## config.mk

```make
export PLATFORM = asap7
export DESIGN_NAME = mac_seq_ctrl
export DESIGN_NICKNAME = d
export VERILOG_FILES = /design/src/rtl/mac_seq_pkg.sv /design/src/rtl/mac_issue_cnt.sv /design/src/rtl/mac_seq_ctrl.sv
export SDC_FILE = /design/constraint.sdc
export NUM_CORES = 1
export LEC_CHECK = 0
export BUFFER_PORTS_ARGS = -buffer_cell BUFx2_ASAP7_75t_R
export CAP_MARGIN = 20
export CORE_ASPECT_RATIO = 0.7
export CORE_MARGIN = 0.5
export CORE_UTILIZATION = 52
export CORNER = BC
export CTS_BUF_LIST = BUFx2_ASAP7_75t_R
export CTS_CLUSTER_SIZE = 16
export DETAILED_ROUTE_END_ITERATION = 8
export PLACE_DENSITY = 0.82
export SYNTH_ARGS = -nofsm -noshare
export SYNTH_HDL_FRONTEND = slang
export SYNTH_SLANG_ARGS = --single-unit
```

## constraint.sdc

```tcl
# times in ps, capacitances in fF
create_clock -name clk -period 300 [get_ports clk]
set_clock_uncertainty 15 [all_clocks]
set_input_delay 30 -clock clk [delete_from_list [all_inputs] [get_ports clk]]
set_output_delay 30 -clock clk [all_outputs]
set_load 0.5 [all_outputs]
```

## src/rtl/mac_seq_pkg.sv

```systemverilog
`default_nettype none
// ============================================================================
// Module      : mac_seq_pkg
// Description : Shared types and widths for the MAC dot-product sequencer.
// Revision    : 1.0 - initial release
// ============================================================================
package mac_seq_pkg;

    localparam int DATA_W  = 14;   // operand width of the MAC
    localparam int ACC_W   = 28;   // accumulator width of the MAC
    localparam int MAC_LAT = 3;    // register stages from valid_in to valid_out

    typedef enum logic [2:0] {
        IDLE  = 3'd0,
        CLEAR = 3'd1,
        RUN   = 3'd2,
        DRAIN = 3'd3,
        DONE  = 3'd4
    } state_t;

endpackage
`default_nettype wire

```

## src/rtl/mac_issue_cnt.sv

```systemverilog
`default_nettype none
// ============================================================================
// Module      : mac_issue_cnt
// Description : Clearable up-counter with enable and terminal-count flag.
//               tc is high while count equals the programmed last value.
// Revision    : 1.0 - initial release
// ============================================================================
module mac_issue_cnt #(
    parameter int W = 7
) (
    input  logic         clk,
    input  logic         reset,
    input  logic         clr,
    input  logic         en,
    input  logic [W-1:0] last,
    output logic [W-1:0] count,
    output logic         tc
);

    // Count register: clear has priority over increment
    always_ff @(posedge clk or negedge reset) begin
        if (!reset) begin
            count <= '0;
        end else if (clr) begin
            count <= '0;
        end else if (en) begin
            count <= count + W'(1);
        end
    end

    assign tc = (count == last);

endmodule
`default_nettype wire

```

## src/rtl/mac_seq_ctrl.sv

```systemverilog
`default_nettype none
// ============================================================================
// Module      : mac_seq_ctrl
// Description : Sequencer for one signed dot product on a pipelined MAC.
//               Streams X/W operand pairs from synchronous memories into the
//               MAC, counts results and presents the final accumulation on a
//               valid/ready port.
// Revision    : 1.0 - initial release
// ============================================================================
module mac_seq_ctrl
    import mac_seq_pkg::*;
#(
    parameter int MAX_LEN = 64,
    parameter int ADDR_W  = 6,
    parameter int CNT_W   = 7
) (
    input  logic              clk,
    input  logic              reset,
    input  logic              start,
    input  logic [CNT_W-1:0]  len,
    output logic              busy,
    output logic              len_err,
    input  logic              hold,
    output logic              mem_rd_en,
    output logic [ADDR_W-1:0] x_addr,
    output logic [ADDR_W-1:0] w_addr,
    input  logic [DATA_W-1:0] x_data,
    input  logic [DATA_W-1:0] w_data,
    output logic              mac_reset,
    output logic [DATA_W-1:0] mac_a,
    output logic [DATA_W-1:0] mac_b,
    output logic              mac_valid_in,
    input  logic [ACC_W-1:0]  mac_f,
    input  logic              mac_valid_out,
    output logic [ACC_W-1:0]  result,
    output logic              result_valid,
    input  logic              result_ready
);

    state_t              state;
    state_t              state_next;
    logic [CNT_W-1:0]    len_q;
    logic                len_ok;
    logic                clr_cnt;
    logic                issue_en;
    logic                issue_tc;
    logic [ADDR_W-1:0]   issue_cnt;
    logic                res_en;
    logic                res_tc;
    logic [CNT_W-1:0]    res_cnt;
    logic                capture;

    assign len_ok = (len != '0) && (len <= CNT_W'(MAX_LEN));

    // Read-issue counter doubles as the memory address
    mac_issue_cnt #(.W(ADDR_W)) u_issue_cnt (
        .clk   (clk),
        .reset (reset),
        .clr   (clr_cnt),
        .en    (issue_en),
        .last  (ADDR_W'(len_q - CNT_W'(1))),
        .count (issue_cnt),
        .tc    (issue_tc)
    );

    // Result counter tracks MAC valid_out pulses of the current job
    mac_issue_cnt #(.W(CNT_W)) u_res_cnt (
        .clk   (clk),
        .reset (reset),
        .clr   (clr_cnt),
        .en    (res_en),
        .last  (len_q - CNT_W'(1)),
        .count (res_cnt),
        .tc    (res_tc)
    );

    // State register
    always_ff @(posedge clk or negedge reset) begin
        if (!reset) begin
            state <= IDLE;
        end else begin
            state <= state_next;
        end
    end

    // Next-state and per-cycle control strobes
    always_comb begin
        state_next = state;
        mem_rd_en  = 1'b0;
        issue_en   = 1'b0;
        res_en     = 1'b0;
        clr_cnt    = 1'b0;
        capture    = 1'b0;
        case (state)
            IDLE: begin
                if (start && len_ok) begin
                    state_next = CLEAR;
                end
            end
            CLEAR: begin
                clr_cnt    = 1'b1;
                state_next = RUN;
            end
            RUN: begin
                // guard keeps a stray pulse from overrunning the job length
                res_en = mac_valid_out && (res_cnt < len_q);
                if (!hold) begin
                    mem_rd_en = 1'b1;
                    issue_en  = 1'b1;
                    if (issue_tc) begin
                        state_next = DRAIN;
                    end
                end
            end
            DRAIN: begin
                res_en = mac_valid_out && (res_cnt < len_q);
                if (mac_valid_out && res_tc) begin
                    capture    = 1'b1;
                    state_next = DONE;
                end
            end
            DONE: begin
                if (result_ready) begin
                    state_next = IDLE;
                end
            end
            default: begin
                state_next = IDLE;
            end
        endcase
    end

    // Registered outputs: MAC clear, operand valid, length latch, result port
    always_ff @(posedge clk or negedge reset) begin
        if (!reset) begin
            mac_reset    <= 1'b1;
            mac_valid_in <= 1'b0;
            len_err      <= 1'b0;
            len_q        <= '0;
            result       <= '0;
            result_valid <= 1'b0;
        end else begin
            mac_reset    <= (state_next == CLEAR);
            mac_valid_in <= mem_rd_en;
            len_err      <= (state == IDLE) && start && !len_ok;
            if ((state == IDLE) && start && len_ok) begin
                len_q <= len;
            end
            if (capture) begin
                result       <= mac_f;
                result_valid <= 1'b1;
            end else if ((state == DONE) && result_ready) begin
                result_valid <= 1'b0;
            end
        end
    end

    assign busy   = (state != IDLE);
    assign x_addr = issue_cnt;
    assign w_addr = issue_cnt;

    // Memory data lines up with mac_valid_in; zero operands outside valid
    assign mac_a = mac_valid_in ? x_data : '0;
    assign mac_b = mac_valid_in ? w_data : '0;

endmodule
`default_nettype wire

```

==> results.txt, run 1 <==
ANT cells = 0
flop2flop setup slack = 22 ps
Wirelength per Cell = 1.59 µm
Reg clk slew, reported paths = 40 ps
clock period minus worst slack = 278 ps
final setup margin = 22.0 ps
CTS resizes = 0
dominant cell type by area after synthesis = DFFASRHQNx1
Max Fclk = 3600 MHz
die area = 113 µm²
max_cap viols = 0
Top FF cell, synth = DFFASRHQNx1
CTS Buf Count = 5
Final #Nets = 681
outcome = completed
Worst R2R Start = len_q[0]$_DFFE_PN0P_
Power Dens Cells = 19000 nW/µm²
critical path's slowest cell = DFFASRHQNx1
synth-to-layout area growth = 38.7%
Startpoint Class = flip-flop
routed wire length = 1.07 mm
Worst Tran Pin Value = 118 ps
first-pass GRT wire length = 1.66 mm
top-area cell type share of the netlist area = 43.3%
Worst setup EP type = flip-flop
FF-to-FF path depth = 8
Min-Delay Path Depth = 5
Bufs and invs on worst path = 1
CP cell instances = AND2x2 > XNOR2x1 > XNOR2x2 > AND3x1 > AND3x4 > BUFx6f > NAND2x1 > OAI21x1
TritonRoute pass-1 iters = 2
Top Ports = 143
worst endpoint data arrival time = 295 ps
largest net degree at the start of global routing = 30
placed wire-length estimate = 789 µm
top post-synthesis cells by count = INVx1, DFFASRHQNx1, NAND2x1, AND2x2, OAI21x1
ranking of synthesized cells by area = DFFASRHQNx1, OAI21x1, NAND2x1, AND2x2, INVx1
die height = 9.06 µm
crit-path max cell delay = 72 ps
die width = 12.5 µm
total core area = 89.6 µm²
TritonCTS clock tree = built
most frequent cell after synthesis = INVx1
Vias = 4145
syn_area_per_cell = 0.137 µm²
GRT Util Overall = 11.7%
antenna-violating nets left = 0
mapped cell area = 48.2 µm²
Final Cell Area = 66.8 µm²
Async SR Flop Fraction = 100%
P_leak = 41.2 nW
Remaining DRCs = 0
Placed Instances = 586
worst skew pair latency = 45 ps
flops & latches, synth = 55
Seq/Total Area, Yosys = 43.3%
Hold Path End = result[24]$_DFFE_PN0P_
Max IR drop VDD = 5070 µV
RR Endpoint = result[18]$_DFFE_PN0P_
total power = 1.27 mW
Hold WS = 1.56 ps
top fanout value on the critical path = 24
H-tree depth = 2
placed cell areas = 60.6 µm²
Rows = 29
Setup CP Type = flip-flop to flip-flop
Initial Utilization = 53.8%
count of input and output buffers = 142
RD Place Congestion = 0.570
endpoints failing setup = 0
Place WS = 31.9 ps
synthesized instance count = 351
share of layout cells above drive strength 1 = 49.8%
GRT overflow = 0
Tcrit/Tclk final = 92.7%
Initial DRC Count = 47
Netlist cell types = 39
Hold Path Class = input port to flip-flop
M3 wire len = 525 µm
Sink Count = 55
vias in the first global route = 3774
final hold vios = 0
Crit path max-delay family = simple AND/OR/NAND/NOR gates
RSZ-0062 raised after global routing = no
WL M4 = 155 µm
Setup TNS Final = 0 ps
clock root buffer = BUFx2
max-slew violation count = 0
hold path start = mac_f[24]
final std cells w/o fill = 671
Clock Tree Buf Depth = 2
YS warnings = 1
CP required = 317 ps
Worst slew margin = 63.2%
M2 Routed Length = 347 µm
Via density = 6.18
Layout Utilization = 74.6%
[tightest hold or removal path, cell delays in order]
cell and delay, ps:
BUFx2 10, BUFx2 12, BUFx2 12, NAND2x1 9, OAI21x1 6
[per-layer routing]
metal / global-route usage, % / vias up / share of wire, %
M1: - / 1571 / -
M2: 24.8 / 2154 / 33
M3: 25.3 / 360 / 49
M4: 3.71 / 60 / 15
M5: 3.21 / 0 / 3.4
M6: 0 / 0 / 0
M7: 0 / - / 0
[registers in the layout, indices dropped and copies added (netlist names)]
register / count
len_err: 1
len_q: 7
mac_reset: 1
mac_valid_in: 1
result: 28
result_valid: 1
state: 3
u_issue_cnt.count: 6
u_res_cnt.count: 7
[final cells by class]
type	count	area (µm²)
Fill cell	399	22.8
Tie cell	55	2.41
Multi-Input combinational cell	212	22.2
Timing Repair Buffer	224	16.5
Sequential cell	55	20.8
Clock inverter	3	0.248
Clock buffer	5	0.365
Inverter	59	2.60
Tap cell	58	1.69
[where the power goes]
| group | internal (mW) | total (mW) | switching, mW |
|---|---|---|---|
| Clock | 0.0301 | 0.125 | 0.0951 |
| Sequential | 0.362 | 0.476 | 0.113 |
| Combinational | 0.401 | 0.670 | 0.268 |
[how the worst max path moves through the flow]
| stage | from | to | depth (start not counted) |
|---|---|---|---|
| floorplan | len_q[2]$_DFFE_PN0P_ | result[13]$_DFFE_PN0P_ | 8 |
| global placement | len_q[0]$_DFFE_PN0P_ | result[22]$_DFFE_PN0P_ | 8 |
| detailed placement | len_q[0]$_DFFE_PN0P_ | result[22]$_DFFE_PN0P_ | 8 |
| CTS | len_q[0]$_DFFE_PN0P_ | result[1]$_DFFE_PN0P_ | 8 |
| global route | len_q[0]$_DFFE_PN0P_ | result[18]$_DFFE_PN0P_ | 8 |
| finish | len_q[0]$_DFFE_PN0P_ | result[18]$_DFFE_PN0P_ | 8 |
[cells by family after synthesis]
logic type	Yosys count	share of synthesized area, %
other	1	0.0907
buffers and inverters	83	10.6
AO/OA/AOI/OAI	66	15.7
flip-flops	55	43.3
AND/OR/NAND/NOR	130	25.0
XOR/XNOR	16	5.38
[layout by cell type (no fill, tap or decap), types with 2 or more instances in the layout]
cell	n
BUFx6f	2
AND2x2	34
NOR2x1	11
AND3x1	17
XOR2x2	4
OR3x1	13
AND4x1	6
BUFx2	224
INVx2	2
DFFASRHQNx1	55
AO21x2	2
NAND2x1	37
TIEHIx1	55
OA211x2	4
INVx1	58
AO21x1	11
OR2x2	3
XNOR2x1	2
OAI21x1	33
OA21x2	8
OR4x1	2
XNOR2x2	10
BUFx3	3
[what timing repair did]
action,4_1_cts,5_1_grt
setup endpoints to repair,0,0
endpoints found under the hold margin,72,1
hold buffers,76,1
setup buffers,0,0
Note: power is estimated with default switching activity, not from simulation.
==> inputs of run 2 (changes only) <==
--- a/config.mk
+++ b/config.mk
@@ -9,12 +9,11 @@
 export CAP_MARGIN = 20
 export CORE_ASPECT_RATIO = 0.7
 export CORE_MARGIN = 0.5
-export CORE_UTILIZATION = 52
+export CORE_UTILIZATION = 51
 export CORNER = BC
-export CTS_BUF_LIST = BUFx2_ASAP7_75t_R
 export CTS_CLUSTER_SIZE = 16
 export DETAILED_ROUTE_END_ITERATION = 8
-export PLACE_DENSITY = 0.82
+export PLACE_DENSITY = 0.8
 export SYNTH_ARGS = -nofsm -noshare
 export SYNTH_HDL_FRONTEND = slang
 export SYNTH_SLANG_ARGS = --single-unit
==> run 2 against run 1 <==
  * Clock-buffer cell count unchanged
  * Fmax increased by 3.7%
  * Global-route usage decreased by 0.24 points
  * The flow now finishes with violations (hold timing)
  * Total power increased by 0.16%
  * Flip-flop and latch count unchanged
  * Combinational power decreased by 0.7%
  * First-iteration DRC count increased to 3.2 times the previous value
  * Design area decreased by 0.44%
  * Highest routed layer unchanged
  * Die area increased by 1.8%
  * Worst setup slack improved by 10 ps
  * Non-clock buffer count decreased by 5
  * Routed wire length decreased by 0.28%
==> results.txt, run 2 (synthesis gave the netlist of run 1 again) <==
Sink Count = 55 (unchanged)
Rows = 29 (unchanged)
die width = 12.6 µm (was 12.5 µm)
Worst Tran Pin Value = 147 ps (was 118 ps)
WL M4 = 137 µm (was 155 µm)
Clock Tree Buf Depth = 2 (unchanged)
max-slew violation count = 0 (unchanged)
cell depth of the worst setup path = 8 (unchanged)
final hold vios = 3 (was 0)
Tcrit/Tclk final = 89.3% (was 92.7%)
failing checks = hold timing
ANT cells = 0 (unchanged)
CTS Buf Count = 5 (unchanged)
outcome = finished, violations left (was completed)
CP required = 317 ps (about the same)
Via density = 6.14 (was 6.18)
GRT overflow = 0 (unchanged)
commonest non-fill, non-tap cells in the layout = BUFx2, INVx1, DFFASRHQNx1, TIEHIx1, NAND2x1 (unchanged)
Worst setup EP type = flip-flop (unchanged)
clock root buffer = BUFx4 (was BUFx2)
Max Fclk = 3730 MHz (was 3600 MHz)
Initial Utilization = 53.3% (was 53.8%)
synth-to-layout area growth = 38.1% (was 38.7%)
RD Place Congestion = 0.591 (was 0.570)
Reg clk slew, reported paths = 23 ps (was 40 ps)
antenna-violating nets left = 0 (unchanged)
Wirelength per Cell = 1.60 µm (was 1.59 µm)
Bufs and invs on worst path = 1 (unchanged)
vias in the first global route = 3838 (was 3774)
CP cell instances = AND2x2 > XNOR2x1 > XNOR2x2 > AND3x1 > AND3x4 > BUFx6f > NAND2x1 > OAI21x1 (unchanged)
P_leak = 41.1 nW (was 41.2 nW)
FF-to-FF path depth = 8 (unchanged)
RR Endpoint = result[8]$_DFFE_PN0P_ (was result[18]$_DFFE_PN0P_)
Setup CP Type = flip-flop to flip-flop (unchanged)
endpoints failing setup = 0 (unchanged)
worst skew pair latency = 45 ps (about the same)
max_cap viols = 0 (unchanged)
worst endpoint data arrival time = 285 ps (was 295 ps)
die height = 9.13 µm (was 9.06 µm)
top flop regs = result: 28 flops, len_q: 7 flops, u_res_cnt.count: 7 flops (unchanged)
H-tree depth = 2 (unchanged)
commonest non-fill, non-tap cell in the layout = BUFx2 (unchanged)
Worst R2R Start = len_q[0]$_DFFE_PN0P_ (unchanged)
Reg with most FFs = result (unchanged)
clock period minus worst slack = 268 ps (was 278 ps)
largest net degree at the start of global routing = 41 (was 30)
share of layout cells above drive strength 1 = 49.3% (was 49.8%)
die area = 115 µm² (was 113 µm²)
M3 wire len = 514 µm (was 525 µm)
TritonCTS clock tree = built (unchanged)
final std cells w/o fill = 665 (was 671)
Remaining DRCs = 0 (unchanged)
post-CTS setup repair buffer count = 0 (unchanged)
Crit path max-delay family = simple AND/OR/NAND/NOR gates (unchanged)
Worst slew margin = 54.1% (was 63.2%)
Top Ports = 143 (unchanged)
total core area = 90.5 µm² (was 89.6 µm²)
Setup TNS Final = 0 ps (unchanged)
Placed Instances = 587 (was 586)
critical path's slowest cell = DFFASRHQNx1 (unchanged)
Hold Path Class = input port to async pin (was input port to flip-flop)
first-pass GRT wire length = 1.76 mm (was 1.66 mm)
Vias = 4085 (was 4145)
count of input and output buffers = 142 (unchanged)
Startpoint Class = flip-flop (unchanged)
Max IR drop VDD = 5680 µV (was 5070 µV)
crit-path max cell delay = 68 ps (was 72 ps)
placed wire-length estimate = 783 µm (was 789 µm)
top fanout value on the critical path = 22 (was 24)
routed wire length = 1.06 mm (was 1.07 mm)
uppermost routed layer = M5 (unchanged)
Final #Nets = 676 (was 681)
flop2flop setup slack = 32 ps (was 22 ps)
Initial DRC Count = 150 (was 47)
TritonRoute pass-1 iters = 2 (unchanged)
Hold WS = -4.28 ps (was 1.56 ps)
Largest register FFs = 28 (unchanged)
RSZ-0062 raised after global routing = no (unchanged)
GRT Util Overall = 11.5% (was 11.7%)
M2 Routed Length = 379 µm (was 347 µm)
Power Dens Cells = 19100 nW/µm² (was 19000 nW/µm²)
[run 2: cell count changes in the layout (fill, tap and decap cells not counted), sizes merged]
cell | previous run | this run
BUF | 229 | 224
INV | 62 | 61
[run 2: layout make-up]
| type | instances | area [µm²] |
|---|---|---|
| fill | 424 | 23.9 |
| clock inverter | 2 | 0.160 |
| inverter | 59 | 2.60 |
| sequential | 55 | 20.8 |
| multi-input combinational | 212 | 22.2 |
| timing repair buffer | 219 | 16.2 |
| tie | 55 | 2.41 |
| tap | 58 | 1.69 |
| clock buffer | 5 | 0.510 |
[run 2: worst max path at each step]
stage / start / endpoint
floorplan: len_q[2]$_DFFE_PN0P_ / result[13]$_DFFE_PN0P_
detailed placement: len_q[0]$_DFFE_PN0P_ / result[8]$_DFFE_PN0P_
global placement: len_q[0]$_DFFE_PN0P_ / result[9]$_DFFE_PN0P_
finish: len_q[0]$_DFFE_PN0P_ / result[8]$_DFFE_PN0P_
global route: len_q[0]$_DFFE_PN0P_ / result[15]$_DFFE_PN0P_
CTS: len_q[0]$_DFFE_PN0P_ / result[14]$_DFFE_PN0P_
[run 2: repair_timing]
action                     4_1_cts  5_1_grt
setup endpoints to repair        0        0
hold endpoints to repair        75        0
gates resized for setup          0        0
hold buffers                    71        0
[run 2: report_power, final]
| part | leakage (nW) | total [mW] | internal [mW] | switching, mW |
|---|---|---|---|---|
| sequential | 6.75 | 0.474 | 0.363 | 0.112 |
| clock | 0.495 | 0.132 | 0.0445 | 0.0880 |
| combinational | 33.9 | 0.665 | 0.400 | 0.265 |
[run 2: worst register-to-register path: stages, from the launching register on]
cell,delay (ps)
DFFASRHQNx1,68
AND2x2,29
XNOR2x1,18
XNOR2x2,23
AND3x1,23
AND3x4,29
BUFx6f,23
NAND2x1,23
OAI21x1,8
[run 2: per-layer routing]
layer	vias up	global-route usage [%]
M7	-	0
M6	0	0
M5	0	2.98
M4	57	3.94
M3	334	22.6
M2	2135	26.6
M1	1559	-
[run 2: stage by stage]
stage               util, %  worst slack (ps)  area (µm²)  power [mW]  hold WS, ps
finish                 73.6              32.0        66.6        1.27        -4.28
global route           73.6              27.0        66.6        1.31         1.75
CTS                    73.6              35.4        66.6        1.27         1.31
detailed placement     67.1              38.2        60.7        1.12         23.0
global placement       67.1              41.9        60.7        1.11         22.9
floorplan                 -              61.0        50.6        1.01        -10.8
==> inputs of run 3 (changes only) <==
--- a/config.mk
+++ b/config.mk
@@ -13,7 +13,7 @@
 export CORNER = BC
 export CTS_CLUSTER_SIZE = 16
 export DETAILED_ROUTE_END_ITERATION = 8
-export PLACE_DENSITY = 0.8
+export PLACE_DENSITY = 0.82
 export SYNTH_ARGS = -nofsm -noshare
 export SYNTH_HDL_FRONTEND = slang
 export SYNTH_SLANG_ARGS = --single-unit
==> run 3 against run 2 <==
  * Non-clock buffer count grew 2
  * Design area grew 0.70%
  * Worst hold slack gained 6.5 ps
  * The run now ends clean
  * Clock-buffer cell count grew 2
  * Largest cell class unchanged
  * Sequential share of layout area shrank 0.22 points
  * Fmax shrank 1.8%
  * Global-route usage grew 0.24 points
  * Register-to-register slack lost 5 ps
  * Sequential power is essentially flat
  * First-iteration DRC count shrank 40%
==> results.txt, run 3 (synthesis gave the netlist of run 1 again) <==
Final #Nets = 678 (was 676)
final setup margin = 27.0 ps (was 32.0 ps)
synth-to-layout area growth = 39.1% (was 38.1%)
die area = 115 µm² (unchanged)
endpoints failing setup = 0 (unchanged)
Clock power frac = 11.6% (was 10.4%)
CP cell instances = AND2x2 > XNOR2x1 > XNOR2x2 > AND3x1 > AND3x4 > BUFx6f > NAND2x1 > OAI21x1 (unchanged)
Reg clk slew, reported paths = 23 ps (about the same)
TritonCTS clock tree = built (unchanged)
Setup TNS Final = 0 ps (unchanged)
uppermost routed layer = M5 (unchanged)
outcome = completed (was finished, violations left)
antenna-violating nets left = 0 (unchanged)
CP required = 317 ps (about the same)
Initial Utilization = 53.3% (unchanged)
RSZ-0062 raised after global routing = no (unchanged)
H-tree depth = 2 (unchanged)
critical path's slowest cell = DFFASRHQNx1 (unchanged)
Initial DRC Count = 90 (was 150)
clock root buffer = BUFx4 (unchanged)
GRT overflow = 0 (unchanged)
M3 wire len = 527 µm (was 514 µm)
die width = 12.6 µm (unchanged)
Largest register FFs = 28 (unchanged)
commonest non-fill, non-tap cells in the layout = BUFx2, INVx1, DFFASRHQNx1, TIEHIx1, NAND2x1 (unchanged)
filler cell count = 402 (was 424)
placed cell areas = 60.9 µm² (was 60.7 µm²)
ANT cells = 0 (unchanged)
vias in the first global route = 3809 (was 3838)
share of layout cells above drive strength 1 = 49.5% (was 49.3%)
crit-path max cell delay = 69 ps (was 68 ps)
Crit path max-delay family = simple AND/OR/NAND/NOR gates (unchanged)
Reg power frac = 36.7% (was 37.3%)
Hold Path Class = input port to flip-flop (was input port to async pin)
P_leak = 41.7 nW (was 41.1 nW)
Via density = 6.11 (was 6.14)
sw power = 0.470 mW (was 0.465 mW)
M2 Routed Length = 370 µm (was 379 µm)
Place WS = 32.3 ps (was 38.2 ps)
worst skew pair latency = 46 ps (was 45 ps)
Worst setup EP type = flip-flop (unchanged)
Final Cell Area = 67.0 µm² (was 66.6 µm²)
routed wire length = 1.09 mm (was 1.06 mm)
Bufs and invs on worst path = 1 (unchanged)
total core area = 90.5 µm² (unchanged)
post-CTS setup repair buffer count = 0 (unchanged)
Clock Tree Buf Depth = 2 (unchanged)
combinational power share = 51.6% (was 52.3%)
Wirelength per Cell = 1.64 µm (was 1.60 µm)
area occupied by multi-input gates = 22.2 µm² (unchanged)
Worst Tran Pin Value = 147 ps (about the same)
Seq. cell area = 20.8 µm² (unchanged)
Tcrit/Tclk final = 91.0% (was 89.3%)
Internal Pwr Total = 0.826 mW (was 0.807 mW)
Top Ports = 143 (unchanged)
RD Place Congestion = 0.621 (was 0.591)
max_cap viols = 0 (unchanged)
TritonRoute pass-1 iters = 4 (was 2)
Rows = 29 (unchanged)
top flop regs = result: 28 flops, len_q: 7 flops, u_res_cnt.count: 7 flops (unchanged)
Startpoint Class = flip-flop (unchanged)
top fanout value on the critical path = 18 (was 22)
largest net degree at the start of global routing = 42 (was 41)
placed wire-length estimate = 812 µm (was 783 µm)
Sink Count = 55 (unchanged)
max-slew violation count = 0 (unchanged)
WL M4 = 161 µm (was 137 µm)
count of input and output buffers = 142 (unchanged)
Worst slew margin = 53.9% (was 54.1%)
CTS Buf Count = 5 (unchanged)
Power Dens Cells = 19300 nW/µm² (was 19100 nW/µm²)
Remaining DRCs = 0 (unchanged)
Setup CP Type = flip-flop to flip-flop (unchanged)
worst endpoint data arrival time = 290 ps (was 285 ps)
GRT Util Overall = 11.7% (was 11.5%)
die height = 9.13 µm (unchanged)
Reg with most FFs = result (unchanged)
Vias = 4083 (was 4085)
Max Fclk = 3660 MHz (was 3730 MHz)
first-pass GRT wire length = 1.77 mm (was 1.76 mm)
final hold vios = 0 (was 3)
sw frac = 36.3% (was 36.6%)
clock period minus worst slack = 273 ps (was 268 ps)
Max IR drop VDD = 5180 µV (was 5680 µV)
commonest non-fill, non-tap cell in the layout = BUFx2 (unchanged)
[run 3: layout make-up]
type | instances | share of cell area (%)
tie | 55 | 3.59
inverter | 59 | 3.87
multi-input combinational | 212 | 33.1
clock buffer | 7 | 1.13
tap | 58 | 2.52
sequential | 55 | 31.1
clock inverter | 1 | 0.152
timing repair buffer | 221 | 24.5
[run 3: worst paths after layout]
check                           cells after the start                              to                    from  slack (ps)
worst max-delay path                                8          result[19]$_DFFE_PN0P_    len_q[0]$_DFFE_PN0P_          27
worst min-delay path                                4              state[2]$_DFF_PN0_            result_ready           2
worst max register to register                      8          result[19]$_DFFE_PN0P_    len_q[0]$_DFFE_PN0P_          27
min in group asynchronous                           3          result[23]$_DFFE_PN0P_                   reset           9
worst min register to register                      1          result[18]$_DFFE_PN0P_  result[18]$_DFFE_PN0P_          23
max in group asynchronous                           4  u_res_cnt.count[2]$_DFFE_PN0P_                   reset         186
[run 3: metrics by stage]
step	utilization (%)	hold slack [ps]	std cells	power, mW
2_1_floorplan	-	-10.8	405	1.01
3_3_place_gp	67.3	22.6	588	1.11
3_5_place_dp	67.3	23.0	588	1.13
4_1_cts	74.0	1.38	667	1.29
5_1_grt	74.1	1.28	668	1.34
6_report	74.1	2.23	668	1.30
[run 3: power groups by stage]
stage / combinational (mW) / clock, mW / sequential (mW)
global route: 0.695 / 0.159 / 0.482
finish: 0.669 / 0.151 / 0.476
CTS: 0.666 / 0.152 / 0.474
detailed placement: 0.645 / 0 / 0.483
global placement: 0.636 / 0 / 0.479
floorplan: 0.565 / 0 / 0.444
[run 3: tightest hold or removal path, cell delays in order]
cell and delay [ps]:
BUFx2 10, BUFx2 11, INVx1 6, AO21x2 17
[run 3: metal layers]
layer,GRT usage (%),up-vias
M1,-,1564
M2,26.4,2094
M3,23.4,366
M4,4.21,59
M5,3.16,0
M6,0,0
M7,0,-
[run 3: what timing repair did]
item | 4_1_cts | 5_1_grt
hold endpoints to repair | 66 | 2
resized for setup | 0 | 0
hold buffers | 71 | 1
